<file path="src/rtl/bus_rr_arbiter_if.sv">
// bus_rr_arbiter_if
//   Groups the driver-FIFO side and the packet-bus side of the round-robin arbiter.
//   Optional macro: ARB_STATS_EN adds the pkt_cnt / drop_cnt statistics signals.
// Signals
//   pndng     driver i has a packet at its FIFO head
//   D_pop     head packet of driver i at bits [i*pckg_sz +: pckg_sz]
//   pop       one-hot pop strobe to the granted driver FIFO
//   push      push strobe(s) to the destination driver(s)
//   D_push    packet on the bus, meaningful while any push bit is high
//   grant_id  index of the driver currently or last granted
//   busy      arbiter is moving a packet
//   pkt_cnt   routed packets (ARB_STATS_EN only)
//   drop_cnt  dropped packets (ARB_STATS_EN only)
// Modports
//   master  the arbiter
//   slave   the driver FIFOs and bus terminals
interface bus_rr_arbiter_if #(
  parameter int drvrs   = 4,
  parameter int pckg_sz = 16
);
  logic [drvrs-1:0]         pndng;
  logic [drvrs*pckg_sz-1:0] D_pop;
  logic [drvrs-1:0]         pop;
  logic [drvrs-1:0]         push;
  logic [pckg_sz-1:0]       D_push;
  logic [3:0]               grant_id;
  logic                     busy;
`ifdef ARB_STATS_EN
  logic [15:0]              pkt_cnt;
  logic [15:0]              drop_cnt;

  modport master (
    input  pndng, D_pop,
    output pop, push, D_push, grant_id, busy, pkt_cnt, drop_cnt
  );
  modport slave (
    output pndng, D_pop,
    input  pop, push, D_push, grant_id, busy, pkt_cnt, drop_cnt
  );
`else
  modport master (
    input  pndng, D_pop,
    output pop, push, D_push, grant_id, busy
  );
  modport slave (
    output pndng, D_pop,
    input  pop, push, D_push, grant_id, busy
  );
`endif
endinterface

</file>
<file path="src/rtl/bus_rr_arbiter.sv">
// bus_rr_arbiter
//   Round-robin controller for the shared packet bus. One pending driver is granted,
//   its head packet is popped and latched, then pushed to the destination named in
//   the header byte, or to every driver except the source for the broadcast ID.
//   Each packet takes three cycles: IDLE (arbitrate) -> POP -> PUSH.
//   Optional macro: ARB_STATS_EN adds pkt_cnt / drop_cnt counters on the interface.
// Ports
//   clk    rising-edge clock
//   reset  synchronous, active-high
//   bus    bus_rr_arbiter_if.master: pndng, D_pop in; pop, push, D_push, grant_id,
//          busy (and pkt_cnt, drop_cnt with ARB_STATS_EN) out
module bus_rr_arbiter #(
  parameter int         drvrs     = 4,
  parameter int         pckg_sz   = 16,
  parameter logic [7:0] broadcast = 8'hFF
) (
  input  logic             clk,
  input  logic             reset,
  bus_rr_arbiter_if.master bus
);

  typedef enum logic [1:0] {IDLE, POP, PUSH} state_t;

  localparam logic [drvrs-1:0] ONE = {{(drvrs-1){1'b0}}, 1'b1};

  state_t             state;
  state_t             state_nxt;
  logic [3:0]         rr_ptr;
  logic [3:0]         grant_id;
  logic [3:0]         winner;
  logic [3:0]         ptr_nxt;
  logic [pckg_sz-1:0] pkt_reg;
  logic [pckg_sz-1:0] head_pkt;
  logic [drvrs-1:0]   dest_vec;
  logic [drvrs-1:0]   pop_vec;
  logic [drvrs-1:0]   push_vec;
  logic               busy;

  // First requester at or after ptr, wrapping modulo drvrs.
  function automatic logic [3:0] rr_pick(input logic [drvrs-1:0] req,
                                         input logic [3:0]       ptr);
    logic [3:0] pick;
    logic       found;
    int         idx;
    pick  = ptr;
    found = 1'b0;
    for (int k = 0; k < drvrs; k++) begin
      idx = (int'(ptr) + k) % drvrs;
      if (!found && req[idx]) begin
        pick  = 4'(idx);
        found = 1'b1;
      end
    end
    return pick;
  endfunction

  // Destination strobes for a packet from src; all-zero means the packet is dropped.
  function automatic logic [drvrs-1:0] route(input logic [pckg_sz-1:0] pkt,
                                             input logic [3:0]         src);
    logic [7:0] id;
    id = pkt[pckg_sz-1 -: 8];
    if (id == broadcast)
      return ~(ONE << src);
    else if ((int'(id) < drvrs) && (id != {4'b0000, src}))
      return ONE << id;
    else
      return '0;
  endfunction

  assign winner   = rr_pick(bus.pndng, rr_ptr);
  assign head_pkt = bus.D_pop[int'(grant_id)*pckg_sz +: pckg_sz];
  assign dest_vec = route(pkt_reg, grant_id);
  assign ptr_nxt  = 4'((int'(grant_id) + 1) % drvrs);

  // State register
  always_ff @(posedge clk) begin
    if (reset) state <= IDLE;
    else       state <= state_nxt;
  end

  // Next-state logic: fixed three-cycle walk, no back-to-back bypass
  always_comb begin
    state_nxt = state;
    case (state)
      IDLE:    if (|bus.pndng) state_nxt = POP;
      POP:     state_nxt = PUSH;
      PUSH:    state_nxt = IDLE;
      default: state_nxt = IDLE;
    endcase
  end

  // Output decode: pop and push live in different states, so never overlap
  always_comb begin
    pop_vec  = '0;
    push_vec = '0;
    busy     = 1'b0;
    case (state)
      POP: begin
        pop_vec = ONE << grant_id;
        busy    = 1'b1;
      end
      PUSH: begin
        push_vec = dest_vec;
        busy     = 1'b1;
      end
      default: ;
    endcase
  end

  // Grant, packet latch and pointer. pkt_reg doubles as D_push so the bus value
  // holds between packets; pop is issued even if pndng dropped meanwhile.
  always_ff @(posedge clk) begin
    if (reset) begin
      grant_id <= '0;
      rr_ptr   <= '0;
      pkt_reg  <= '0;
    end else begin
      case (state)
        IDLE:    if (|bus.pndng) grant_id <= winner;
        POP:     pkt_reg <= head_pkt;
        PUSH:    rr_ptr <= ptr_nxt;
        default: ;
      endcase
    end
  end

`ifdef ARB_STATS_EN
  logic [15:0] pkt_cnt;
  logic [15:0] drop_cnt;

  // A broadcast counts as one routed packet; both counters wrap naturally.
  always_ff @(posedge clk) begin
    if (reset) begin
      pkt_cnt  <= '0;
      drop_cnt <= '0;
    end else if (state == PUSH) begin
      if (|dest_vec) pkt_cnt  <= pkt_cnt + 16'd1;
      else           drop_cnt <= drop_cnt + 16'd1;
    end
  end

  assign bus.pkt_cnt  = pkt_cnt;
  assign bus.drop_cnt = drop_cnt;
`endif

  assign bus.pop      = pop_vec;
  assign bus.push     = push_vec;
  assign bus.D_push   = pkt_reg;
  assign bus.grant_id = grant_id;
  assign bus.busy     = busy;

endmodule

</file>
<file path="src/flat_wrapper.sv">
// flat-port wrapper written by rule: the top's interface ports become plain ports
module bus_rr_arbiter_flat 
#(
  parameter int         drvrs     = 4,
  parameter int         pckg_sz   = 16,
  parameter logic [7:0] broadcast = 8'hFF
)
  (clk, reset, bus_pndng, bus_D_pop, bus_pop, bus_push, bus_D_push, bus_grant_id, bus_busy);
  bus_rr_arbiter_if #(.drvrs(drvrs), .pckg_sz(pckg_sz)) bus_i ();
  input  logic clk;
  input  logic reset;
  input wire logic [$bits(bus_i.pndng)-1:0] bus_pndng;
  input wire logic [$bits(bus_i.D_pop)-1:0] bus_D_pop;
  output wire logic [$bits(bus_i.pop)-1:0] bus_pop;
  output wire logic [$bits(bus_i.push)-1:0] bus_push;
  output wire logic [$bits(bus_i.D_push)-1:0] bus_D_push;
  output wire logic [$bits(bus_i.grant_id)-1:0] bus_grant_id;
  output wire logic [$bits(bus_i.busy)-1:0] bus_busy;
  assign bus_i.pndng = bus_pndng;
  assign bus_i.D_pop = bus_D_pop;
  assign bus_pop = bus_i.pop;
  assign bus_push = bus_i.push;
  assign bus_D_push = bus_i.D_push;
  assign bus_grant_id = bus_i.grant_id;
  assign bus_busy = bus_i.busy;
  bus_rr_arbiter #(.drvrs(drvrs), .pckg_sz(pckg_sz), .broadcast(broadcast)) u_core (.clk(clk), .reset(reset), .bus(bus_i));
endmodule
</file>
<file path="config.mk">
export PLATFORM = ihp-sg13g2
export DESIGN_NAME = bus_rr_arbiter_flat
export DESIGN_NICKNAME = d
export VERILOG_FILES = /design/src/rtl/bus_rr_arbiter_if.sv /design/src/rtl/bus_rr_arbiter.sv /design/src/flat_wrapper.sv
export SDC_FILE = /design/constraint.sdc
export NUM_CORES = 1
export LEC_CHECK = 0
export BUFFER_PORTS_ARGS = -buffer_cell sg13g2_buf_2
export CAP_MARGIN = 20
export CELL_PAD_IN_SITES_DETAIL_PLACEMENT = 0
export CELL_PAD_IN_SITES_GLOBAL_PLACEMENT = 1
export CORE_ASPECT_RATIO = 0.7
export CORE_MARGIN = 35
export CORE_UTILIZATION = 37
export CTS_CLUSTER_SIZE = 5
export DETAILED_ROUTE_END_ITERATION = 7
export HOLD_SLACK_MARGIN = 0.05
export PLACE_DENSITY_LB_ADDON = 0.2
export SKIP_CTS_REPAIR_TIMING = 1
export SLEW_MARGIN = 20
export SYNTH_ARGS = -nofsm -noshare
export SYNTH_HDL_FRONTEND = slang
export SYNTH_SLANG_ARGS = --single-unit
export TNS_END_PERCENT = 10
</file>
<file path="constraint.sdc">
create_clock -name clk -period 1.4 [get_ports clk]
set_input_delay 0.28 -clock clk [delete_from_list [all_inputs] [get_ports clk]]
set_output_delay 0.28 -clock clk [all_outputs]
set_load 0.1 [all_outputs]
</file>
<file path="ihp-sg13g2_excerpts/config.mk">
# Excerpt of ihp-sg13g2/config.mk
# The design's config.mk overrides what is set with ?=.
export DONT_USE_CELLS += \
sg13g2_lgcp_1 \
sg13g2_sighold \
sg13g2_slgcp_1 \
sg13g2_dfrbp_2
export IO_PLACER_V ?= Metal2
export IO_PLACER_H ?= Metal3
export MIN_ROUTING_LAYER    ?= Metal2
export MAX_ROUTING_LAYER    ?= Metal5
</file>
<file path="ihp-sg13g2_excerpts/tech.lef">
# Excerpt of ihp-sg13g2/lef/sg13g2_tech.lef
LAYER Metal2
  TYPE ROUTING ;
  DIRECTION VERTICAL ;
  PITCH 0.48 ;
  WIDTH 0.20 ;
END Metal2
LAYER Metal3
  TYPE ROUTING ;
  DIRECTION HORIZONTAL ;
  PITCH 0.42 ;
  WIDTH 0.20 ;
END Metal3
LAYER Metal4
  TYPE ROUTING ;
  DIRECTION VERTICAL ;
  PITCH 0.48 ;
  WIDTH 0.20 ;
END Metal4
LAYER Metal5
  TYPE ROUTING ;
  DIRECTION HORIZONTAL ;
  PITCH 0.42 ;
  WIDTH 0.20 ;
END Metal5
# Excerpt of ihp-sg13g2/lef/sg13g2_stdcell.lef
SITE CoreSite
  CLASS CORE ;
  SIZE 0.48 BY 3.78 ;
END CoreSite
</file>
<file path="ihp-sg13g2_excerpts/setRC.tcl">
# Excerpt of ihp-sg13g2/setRC.tcl
# Resistance in kohm and capacitance in pF, per um of wire. Final timing uses extracted values instead.
set_layer_rc -layer Metal2 -resistance 2.53519E-03 -capacitance 1.69121E-04
set_layer_rc -layer Metal3 -resistance 1.54329E-03 -capacitance 1.82832E-04
set_layer_rc -layer Metal4 -resistance 6.31424E-04 -capacitance 1.66454E-04
set_layer_rc -layer Metal5 -resistance 6.84051E-04 -capacitance 8.57431E-05
set_wire_rc -signal -resistance 2.07259E-03 -capacitance 1.73072E-04
set_wire_rc -clock -resistance 2.48603E-03 -capacitance 1.44812E-04
</file>
<file path="ihp-sg13g2_excerpts/cells.lib">
/* Parts of the Liberty data used for synthesis and timing (excerpt, values as in the source). It
   holds, for a selection of cell families, the type with the most total area after synthesis of run
   1. Some cells of the worst setup path after layout of run 1 are included. Delay tables are given
   for some arcs of that path, cut to the rows and columns near its slews and loads. Other cells,
   attributes and tables are omitted. */
/* ihp-sg13g2/lib/sg13g2_stdcell_typ_1p20V_25C.lib */
library (sg13g2_stdcell_typ_1p20V_25C) {
  delay_model : table_lookup;
  capacitive_load_unit (1,pf);
  leakage_power_unit : "1pW";
  time_unit : "1ns";
  voltage_unit : "1V";
  nom_temperature : 25;
  nom_voltage : 1.2;
  operating_conditions (sg13g2_stdcell_typ_1p20V_25C) {
    process : 1;
    temperature : 25;
    voltage : 1.2;
  }
  lu_table_template (TIMING_DELAY_7x7ds1) {
    variable_1 : input_net_transition;
    variable_2 : total_output_net_capacitance;
  }
  cell (sg13g2_a22oi_1) {
    area : 10.8486;
    cell_leakage_power : 138.865;
    pin (Y) {
      direction : "output";
      function : "!((A1*A2)+(B1*B2))";
    }
    pin (A1) {
      direction : "input";
      capacitance : 0.00310361;
    }
    pin (A2) {
      direction : "input";
      capacitance : 0.00309569;
    }
    pin (B1) {
      direction : "input";
      capacitance : 0.00303787;
    }
    pin (B2) {
      direction : "input";
      capacitance : 0.00301539;
    }
  }
  cell (sg13g2_buf_1) {
    area : 7.2576;
    pin (X) {
      direction : "output";
      function : "A";
      timing () {
        related_pin : "A";
        timing_sense : positive_unate;
        timing_type : combinational;
        cell_fall (TIMING_DELAY_7x7ds1) {
          index_1 ("0.0186, 0.0966, 0.174, 0.3294");
          index_2 ("0.001, 0.0234, 0.039");
          values ( \
            "0.0526983, 0.107891, 0.142774", \
            "0.0854813, 0.142136, 0.177085", \
            "0.105421, 0.163464, 0.198522", \
            "0.132725, 0.194589, 0.229552" \
          );
        }
      }
    }
    pin (A) {
      direction : "input";
      capacitance : 0.00226339;
    }
  }
  cell (sg13g2_buf_8) {
    area : 23.5872;
    cell_leakage_power : 692.69;
    pin (X) {
      direction : "output";
      function : "A";
    }
    pin (A) {
      direction : "input";
      capacitance : 0.00856578;
    }
  }
  cell (sg13g2_dfrbpq_1) {
    area : 48.9888;
    cell_leakage_power : 510.516;
    pin (Q) {
      direction : "output";
      function : "IQ";
    }
    pin (CLK) {
      direction : "input";
      capacitance : 0.00276968;
    }
    pin (D) {
      direction : "input";
      capacitance : 0.00141962;
    }
    pin (RESET_B) {
      direction : "input";
      capacitance : 0.00508666;
    }
    ff (IQ,IQN) {
      clear : "RESET_B'";
      clocked_on : "CLK";
      next_state : "D";
    }
  }
  cell (sg13g2_dfrbpq_2) {
    area : 50.8032;
    pin (Q) {
      direction : "output";
      function : "IQ";
      timing () {
        related_pin : "CLK";
        timing_sense : non_unate;
        timing_type : rising_edge;
        cell_rise (TIMING_DELAY_7x7ds1) {
          index_1 ("0.0186, 0.0966");
          index_2 ("0.001, 0.0468, 0.078");
          values ( \
            "0.167479, 0.239245, 0.282804", \
            "0.205028, 0.276785, 0.320311" \
          );
        }
      }
    }
    pin (CLK) {
      direction : "input";
      capacitance : 0.00277906;
    }
    pin (D) {
      direction : "input";
      capacitance : 0.00142328;
    }
    pin (RESET_B) {
      direction : "input";
      capacitance : 0.00513072;
    }
    ff (IQ,IQN) {
      clear : "RESET_B'";
      clocked_on : "CLK";
      next_state : "D";
    }
  }
  cell (sg13g2_inv_1) {
    area : 5.4432;
    cell_leakage_power : 63.0032;
    pin (Y) {
      direction : "output";
      function : "!(A)";
    }
    pin (A) {
      direction : "input";
      capacitance : 0.00286745;
    }
  }
  cell (sg13g2_mux2_1) {
    area : 18.144;
    pin (X) {
      direction : "output";
      function : "(!S*A0)+(S*A1)";
      timing () {
        related_pin : "A1";
        timing_sense : positive_unate;
        timing_type : combinational;
        cell_fall (TIMING_DELAY_7x7ds1) {
          index_1 ("0.0186, 0.0966");
          index_2 ("0.001, 0.0234");
          values ( \
            "0.0969935, 0.171768", \
            "0.128675, 0.204437" \
          );
        }
      }
    }
    pin (A0) {
      direction : "input";
      capacitance : 0.00278055;
    }
    pin (A1) {
      direction : "input";
      capacitance : 0.00288461;
    }
    pin (S) {
      direction : "input";
      capacitance : 0.00505031;
    }
  }
  cell (sg13g2_mux4_1) {
    area : 38.1024;
    cell_leakage_power : 464.975;
    pin (X) {
      direction : "output";
      function : "(A0*(!S0*!S1))+(A1*(S0*!S1))+(A2*(!S0*S1))+(A3*(S0*S1))";
    }
    pin (A0) {
      direction : "input";
      capacitance : 0.0027824;
    }
    pin (A1) {
      direction : "input";
      capacitance : 0.00275974;
    }
    pin (A2) {
      direction : "input";
      capacitance : 0.00278105;
    }
    pin (A3) {
      direction : "input";
      capacitance : 0.00284281;
    }
    pin (S0) {
      direction : "input";
      capacitance : 0.00824878;
    }
    pin (S1) {
      direction : "input";
      capacitance : 0.00501805;
    }
  }
  cell (sg13g2_nand3_1) {
    area : 9.072;
    pin (Y) {
      direction : "output";
      function : "!(A*B*C)";
      timing () {
        related_pin : "A";
        timing_sense : negative_unate;
        timing_type : combinational;
        cell_fall (TIMING_DELAY_7x7ds1) {
          index_1 ("0.0186, 0.0966");
          index_2 ("0.001, 0.0234, 0.039");
          values ( \
            "0.0439296, 0.180243, 0.273306", \
            "0.0694206, 0.217081, 0.310674" \
          );
        }
      }
    }
    pin (A) {
      direction : "input";
      capacitance : 0.00287977;
    }
    pin (B) {
      direction : "input";
      capacitance : 0.00300949;
    }
    pin (C) {
      direction : "input";
      capacitance : 0.00297917;
    }
  }
  cell (sg13g2_nor3_2) {
    area : 16.3296;
    pin (Y) {
      direction : "output";
      function : "!(A+B+C)";
      timing () {
        related_pin : "B";
        timing_sense : negative_unate;
        timing_type : combinational;
        cell_rise (TIMING_DELAY_7x7ds1) {
          index_1 ("0.0186, 0.0966");
          index_2 ("0.001, 0.0468");
          values ( \
            "0.0646975, 0.269395", \
            "0.0892436, 0.298488" \
          );
        }
      }
    }
    pin (A) {
      direction : "input";
      capacitance : 0.00575969;
    }
    pin (B) {
      direction : "input";
      capacitance : 0.0057518;
    }
    pin (C) {
      direction : "input";
      capacitance : 0.00557185;
    }
  }
}
</file>
## Word-level counts from Yosys, hierarchy flattened

Cells that the tools add are included.

- Word-level logic and storage cells: 66
- Flip-flop bits (word level): 25
- Output and inout bits: 29
- Bits of input ports: 70

- Reductions and logical operators: 15
- Bitwise operators: 5
- Shifts and indexed selects: 3
- Magnitude comparators: 5
- Mux-type cells: 25
- Eq/ne operators: 5
- Add/sub/neg operators: 4

Operators by type and width:

| kind | count |
|---|---|
| $shiftx 64x9->16 | 1 |
| $mux 4 | 8 |
| $lt 3x4->1 const B | 3 |
| $mux 1 | 11 |
| $reduce_or 2->1 | 5 |
| $bmux 1 s2 | 4 |
| $eq 8x8->1 const B | 1 |
| $lt 8x3->1 const B | 1 |
| $ne 8x4->1 | 1 |
| $shl 1x8->4 const A | 1 |
| $add 2x1->2 const B | 2 |
| $add 2x2->2 const B | 2 |
| $and 1x1->1 const A | 4 |
| $logic_and 1x1->1 | 4 |
| $not 4->4 | 1 |
| $pmux 2 s2 | 1 |
| $reduce_or 4->1 | 1 |
| $shl 1x4->4 const A | 1 |
| $logic_not 1->1 | 3 |
| $lt 2x3->1 const B | 1 |
| $eq 2x1->1 const B | 1 |
| $eq 2x2->1 const B | 1 |
| $logic_not 2->1 | 1 |
| $mux 2 | 1 |
| other kinds (2) | 2 |

## Logic depth before layout (Yosys ltp)

Gate-level depths: netlist of run 1.

- Word-level depth: 14
- Gate-level depth with buffers: 6
- Depth with buffers taken out: 4

## Least setup slack after synthesis of run 1

Ideal clock, no wire load.

- Path type: flip-flop to output port
- Start: register u_core.pkt_reg[13], in the netlist u_core.bus.D_push[13]
- End: output bus_push[1]
- Buffers on the path: 0
- Cell stages (with the launch flop): 5
- Data required time: 1120 ps
- Slack: -812 ps
- Arrival time: 1932 ps
- Path through: dfrbpq_1 -> and4_1 -> nand3_1 -> mux2_1 -> nor3_1

- Word-level cells in the longest chain between the ends: 5
- Elaborated cells between the ends (all ways): 8
- Those cells by class: order compare (1); eq/ne (2); shift (1); mux (3); reduce/logical (1)

Ends and longest elaborated chain:

| what | RTL line | source |
|---|---|---|
| start: declaration | bus_rr_arbiter.sv:32 | `logic [pckg_sz-1:0] pkt_reg;` |
| start signal: assignment | bus_rr_arbiter.sv:120 | `POP: pkt_reg <= head_pkt;` |
| $lt 8x3->1 or $ne 8x4->1 (tied branches) | bus_rr_arbiter.sv:64 | `else if ((int'(id) < drvrs) && (id != {4'b0000, src}))` |
| $logic_and 1x1->1 | bus_rr_arbiter.sv:64 |  |
| $mux 4 | bus_rr_arbiter.sv:64 |  |
| $mux 4 (*) | bus_rr_arbiter.sv:62 | `if (id == broadcast)` |
| $mux 4 (*) | bus_rr_arbiter.sv:97 | `case (state)` |
| end: declaration | flat_wrapper.sv:15 | `output wire logic [$bits(bus_i.push)-1:0] bus_push;` |

Mark *: on every way between the ends. The rest lies on a longest branch, timed or not.

## Worst setup path in the final report of run 1

- Start: register u_core.pkt_reg[14], in the netlist u_core.bus.D_push[14]
- End: output bus_push[1]

The elaborated chain is that of the path after synthesis.

## Use of the excerpt's cells after synthesis of run 1

Cells by type:

| cell type | count | area (sq um) |
|---|---|---|
| dfrbpq_1 | 22 | 1077.8 |
| mux4_1 | 16 | 609.6 |
| a22oi_1 | 16 | 173.6 |
| inv_1 | 22 | 119.8 |
| buf_8 | 4 | 94.3 |
| nand3_1 | 4 | 36.3 |
| buf_1 | 3 | 21.8 |
| mux2_1 | 1 | 18.1 |
| other types (21) | 59 | 593.3 |
| total | 147 | 2744.6 |

## Slew, load and delay along the final worst setup path of run 1

With extracted wires. A load is pins plus wire; the timer also models wire resistance, so a delay can differ from the table's value at that load.

- Path type: flip-flop to output port
- Launch clock arrival: 0.1932 ns

Arc by arc:

| cell type | pins | edges | wire delay to the input (ns) | input slew (ns) | load (pF) | cell delay (ns) | output arrival (ns) |
|---|---|---|---|---|---|---|---|
| dfrbpq_2 | CLK->Q | rise->rise | 0.0000 | 0.0469 | 0.0208 | 0.2119 | 0.4050 |
| and4_1 | D->X | rise->rise | 0.0003 | 0.0543 | 0.0040 | 0.1636 | 0.5689 |
| nand3_1 | A->Y | rise->fall | 0.0000 | 0.0420 | 0.0147 | 0.1369 | 0.7059 |
| buf_1 | A->X | fall->fall | 0.0002 | 0.1415 | 0.0067 | 0.1116 | 0.8177 |
| mux2_1 | A1->X | fall->fall | 0.0000 | 0.0335 | 0.0073 | 0.1242 | 0.9419 |
| nor3_2 | B->Y | fall->rise | 0.0001 | 0.0464 | 0.0110 | 0.1185 | 1.0605 |
| buf_8 | A->X | rise->rise | 0.0001 | 0.1065 | 0.1107 | 0.1381 | 1.1987 |

- Arrival time: 1.2026 ns
- Data required time: 1.1200 ns
- Slack: -0.0826 ns

==> results.md, run 1 <==
* Mapped cell area at 2750 um^2
* Syn Area/Cell at 18.7 um^2
* Die Width at 173 um
* Final Cell Area at 4110 um^2
* Reg2reg end: u_core.bus.D_push[11]
* Area after DPL at 3950 um^2
* Vias/cell at 5.41
* Synth Warn # at 1
* Fin crit share at 106%
* VDD IR max at 0.00444 V
* Share of layout cells above drive strength 1 at 43.7%
* PnR worst setup slack at -0.0826 ns
* Deepest clock path buffer count at 2
* Reg2reg path depth at 5
* Worst-path clk slew at 0.05 ns
* Max-fanout violation count at 0
* Die ar. at 24,600 um^2
* Setup TNS at -0.308 ns
* Depth of the CTS H-tree at 2
* Chip height at 142 um
* Failing checks: negative setup slack
* GP Congestion at 0.585
* DRT antenna net count at 0
* # setup viols final at 4
* Ys flop type: dfrbpq_1
* Initial antenna violation count at 0
* Worst path top cell family by delay: simple AND/OR/NAND/NOR gates
* R2R setup slack at 0.21 ns
* Seq cells post-synth at 22
* CORE AREA at 6990 um^2
* Critical-path cell list: and4_1 -> nand3_1 -> buf_1 -> mux2_1 -> nor3_2 -> buf_8
* Worst stage delay on the critical path at 0.21 ns
* Post-DP HPWL at 8060 um
* GRT Util Overall at 4.82%
* Critical path depth at 6
* Most common cell after layout, fill and taps aside: buf_2
* Skew-Pair Late Insertion Delay at 0.19 ns
* Total grt overflow at 0
* Hold Path Class: input pin to flip-flop
* Root Driver: buf_4
* Yosys cell types at 29
* Cells after Synth at 147
* Layout Cells excl Fill at 279
* CTS tree: built
* Maximum number of pins on one net before global-route repair at 9
* Register area share after synthesis at 39.3%
* Num tapcells at 0
* Max cap viols at 0
* Critical Path RT at 1.12 ns
* Fin. max-slew vios at 0
* FP Rows at 18
* WL Metal2 at 4750 um
* Nets at 348
* Slowest CP cell: dfrbpq_2
* Worst-Margin Slew at 0.312 ns
* Residual DRC count at 0
* Uppermost layer routed: Metal4
* Unrepaired setup endpoints after global routing: true
* Crit Path Class: flip-flop to output pin
* Worst Clk Skew at 0.00568 ns
* Worst endpoint data arrival time at 1.20 ns
* Buf/Inv on CP at 2
* Startpoint types: flip-flop
* Drt wl/cell at 32.9 um
* Boundary Pins at 99
* CTS buffer count at 5
* Fin. Hold Viols at 0
* Ant. Diodes at 0
* Number of DRC markers in iteration 0 at 56
* Initial Utilization at 39.3%
* Vias in the first global route at 1,595
* P_leak at 206 nW
* Drt first pass iters at 4
* Max FO, Critical Path at 4
* Setup crit end: bus_push[1]
* Final min period at 1.48 ns
* Via count at 1,509
* Global-route wire length before repair at 12,700 um
* WL Metal4 at 51 um
* Routed WL at 9190 um
* F_max at 0.674 GHz
* Port bufs at 96
* Slew HR at 87.5%
* P&R area growth vs syn at 49.6%
* Power per standard cell area at 443 nW/um^2
* # clock sinks at 22
* Most frequent cells in the layout: 92 x buf_2, 24 x inv_1, 22 x tiehi
* Critical Path Source: u_core.bus.D_push[14]
* Metal3 wire len at 4390 um
* Status: complete, but fails checks
* Crit. End Element: output pin
* Reg-to-Reg Start: u_core.bus.grant_id[1]
* Placed insts at 265
-- worst min path at each step --
stage                                    start              endpoint  cells past startpoint
after floorplan                u_core.state[1]       u_core.state[0]                      1
after global placement    u_core.bus.D_push[3]  u_core.bus.D_push[3]                      2
after detailed placement  u_core.bus.D_push[0]  u_core.bus.D_push[0]                      2
after CTS                                reset      u_core.rr_ptr[0]                      2
after global routing                     reset      u_core.rr_ptr[0]                      2
final                                    reset      u_core.rr_ptr[0]                      2
-- synth_stat cells (all sizes together), types with 2 or more instances --
| library cell | count | area share, % |
|---|---|---|
| dfrbpq | 22 | 39 |
| inv | 22 | 4.4 |
| a22oi | 16 | 6.3 |
| mux4 | 16 | 22 |
| buf | 11 | 6.1 |
| nor2 | 8 | 2.2 |
| o21ai | 8 | 2.6 |
| a21oi | 7 | 2.3 |
| nand2 | 6 | 1.6 |
| nor3 | 6 | 2.0 |
| nand2b | 4 | 1.5 |
| nand3 | 4 | 1.3 |
| nor2b | 3 | 0.99 |
| nor4 | 3 | 2.0 |
| or3 | 2 | 0.93 |
| or4 | 2 | 1.1 |
-- cells by family (layout without fill, tap and decap cells) --
family	count (synthesis)	after routing	share of synthesized area (%)
other cells	2	24	0.529
flops	22	22	39.3
simple gates	40	40	14.5
mux	17	17	22.9
buf+inv	33	143	10.5
xor+xnor	1	1	0.529
compound gates	32	32	11.8
-- flip-flops by register name, summed over array words and instances (netlist names) --
name and count:
u_core.bus.grant_id 2, u_core.bus.D_push 16, u_core.state 2, u_core.rr_ptr 2
-- per-layer routing --
layer   GRT usage (%)  vias to the layer above
Metal4              0                        0
Metal2           11.4                      686
Metal3           8.27                       12
Metal5              0                        -
Metal1              -                      811
-- cell type report --
type	instances	area, um^2
Fill cell	400	2880
Multi-Input combinational cell	90	1400
Timing Repair Buffer	113	1230
Sequential cell	22	1090
Tie cell	24	174
Inverter	22	120
Clock buffer	6	79.8
Clock inverter	2	10.9
-- stage by stage --
stage	power [W]	hold WS (ns)	setup WS [ns]	utilization, %
global placement	0.00153	0.307	0.100	56.5
CTS	0.00182	0.244	-0.140	57.8
detailed placement	0.00153	0.308	0.0785	56.5
finish	0.00182	0.246	-0.0826	58.7
global route	0.00189	0.245	-0.140	58.7
floorplan	0.00137	0.291	-0.546	-
-- power by group --
part           total [W]  internal [W]  switching [W]
sequential      0.000955      0.000922      0.0000335
clock           0.000288      0.000144       0.000144
combinational   0.000575      0.000226       0.000349
(Power assumes the default switching activity.)
==> run 2: changes to the inputs <==
--- a/config.mk
+++ b/config.mk
@@ -17,6 +17,7 @@
 export HOLD_SLACK_MARGIN = 0.05
 export PLACE_DENSITY_LB_ADDON = 0.2
 export SKIP_CTS_REPAIR_TIMING = 1
+export SKIP_LAST_GASP = 1
 export SLEW_MARGIN = 20
 export SYNTH_ARGS = -nofsm -noshare
 export SYNTH_HDL_FRONTEND = slang
==> results.md, run 2 (synthesis results as in run 1) <==
* Status: complete, but fails checks
* Failing checks: negative setup slack
* Most common cell after layout, fill and taps aside: buf_2
* Maximum number of pins on one net before global-route repair at 9
* Worst Clk Skew at 0.00562 ns
* Die Width at 173 um
* Initial antenna violation count at 0
* Port bufs at 96
* Layout Cells excl Fill at 279
* PnR worst setup slack at -0.0866 ns
* Via count at 1,505
* Max FO, Critical Path at 4
* Initial Utilization at 39.3%
* Hold Path Class: input pin to flip-flop
* Internal Power at 0.00129 W
* Max-fanout violation count at 0
* Unrepaired setup endpoints after global routing: true
* Total grt overflow at 0
* VDD IR max at 0.00444 V
* Logic pwr share at 31.6%
* Max cap viols at 0
* Ant. Diodes at 0
* Worst-Margin Slew at 0.310 ns
* Share of layout cells above drive strength 1 at 43.7%
* Number of flip-flops in the largest register at 16
* Deepest clock path buffer count at 2
* Vias/cell at 5.39
* Worst endpoint data arrival time at 1.21 ns
* F_max at 0.673 GHz
* Chip height at 142 um
* Most frequent cells in the layout: 92 x buf_2, 24 x inv_1, 22 x tiehi
* Placed insts at 265
* WL Metal2 at 4750 um
* CTS buffer count at 5
* Nets at 348
* Fin. max-slew vios at 0
* Global-route wire length before repair at 12,700 um
* Vias in the first global route at 1,595
* Boundary Pins at 99
* Fin. Hold Viols at 0
* Clock network fraction of design power at 15.9%
* Metal3 wire len at 4390 um
* Startpoint types: flip-flop
* Slew HR at 87.6%
* DRT antenna net count at 0
* Die ar. at 24,600 um^2
* Drt first pass iters at 4
* CORE AREA at 6990 um^2
* GP Congestion at 0.585
* # clock sinks at 22
* Sequential power share at 52.5%
* FP Rows at 18
* P_leak at 206 nW
* Power per standard cell area at 443 nW/um^2
* CTS tree: built
* Final core utilization at 58.7%
* Drt wl/cell at 33.0 um
* Fill cells at 400
* Depth of the CTS H-tree at 2
* Setup TNS at -0.315 ns
* Worst-path clk slew at 0.05 ns
* Post-DP HPWL at 8060 um
* Switching Power at 0.000526 W
* Number of DRC markers in iteration 0 at 62
* P&R area growth vs syn at 49.6%
* Final min period at 1.49 ns
* Num tapcells at 0
* Crit. End Element: output pin
* GRT Util Overall at 4.82%
* Root Driver: buf_4
* Sw Ratio at 28.9%
* Fin crit share at 106%
* Routed WL at 9200 um
* # setup viols final at 4
* Crit Path Class: flip-flop to output pin
* Critical Path RT at 1.12 ns
* WL Metal4 at 61 um
* Skew-Pair Late Insertion Delay at 0.19 ns
* Residual DRC count at 0
==> run 2: path summary, 6_finish.rpt <==
path,from,slack (ns),end,cells past startpoint
max,u_core.bus.D_push[14],-0.09,bus_push[1],6
min reg2reg,u_core.bus.D_push[1],0.32,u_core.bus.D_push[1],2
min,reset,0.25,u_core.rr_ptr[0],2
max reg2reg,u_core.bus.grant_id[1],0.21,u_core.bus.D_push[11],5
==> run 2: layer usage <==
layer / vias to the layer above / track usage [%] / share of wire (%)
Metal4: 0 / 0 / 0.66
Metal5: - / 0 / 0
Metal2: 680 / 11.4 / 52
Metal3: 14 / 8.27 / 48
Metal1: 811 / - / -
==> run 2: area by class of cell <==
cell class / instances / area, um^2 / share of cell area (%)
clock buffers: 6 / 79.8 / 1.94
multi-input cells: 90 / 1400 / 34.0
repair buffers: 113 / 1230 / 30.0
inverters: 22 / 120 / 2.92
flip-flops and latches: 22 / 1090 / 26.6
clock inverters: 2 / 10.9 / 0.265
tie cells: 24 / 174 / 4.24
==> run 2: per-stage QoR <==
stage / instance area [um^2] / setup slack [ns] / hold WS, ns / power [W]
5_1_grt: 4110 / -0.140 / 0.245 / 0.00189
4_1_cts: 4040 / -0.140 / 0.244 / 0.00182
2_1_floorplan: 2930 / -0.546 / 0.291 / 0.00137
3_5_place_dp: 3950 / 0.0785 / 0.308 / 0.00153
6_report: 4110 / -0.0866 / 0.246 / 0.00182
3_3_place_gp: 3950 / 0.100 / 0.307 / 0.00153
==> run 2: power groups by stage <==
stage                     combinational [W]  sequential [W]  clock (W)
after floorplan                    0.000266         0.00110          0
after global placement             0.000564        0.000963          0
after detailed placement           0.000565        0.000965          0
after CTS                          0.000566        0.000954   0.000298
after global routing               0.000609        0.000959   0.000324
final                              0.000575        0.000955   0.000288
==> run 2: worst max-delay path, cell delays in order, from the launching register on <==
cell and delay [ns]:
dfrbpq_2 0.21, and4_1 0.16, nand3_1 0.14, buf_1 0.11, mux2_1 0.13, nor3_2 0.12
buf_8 0.14
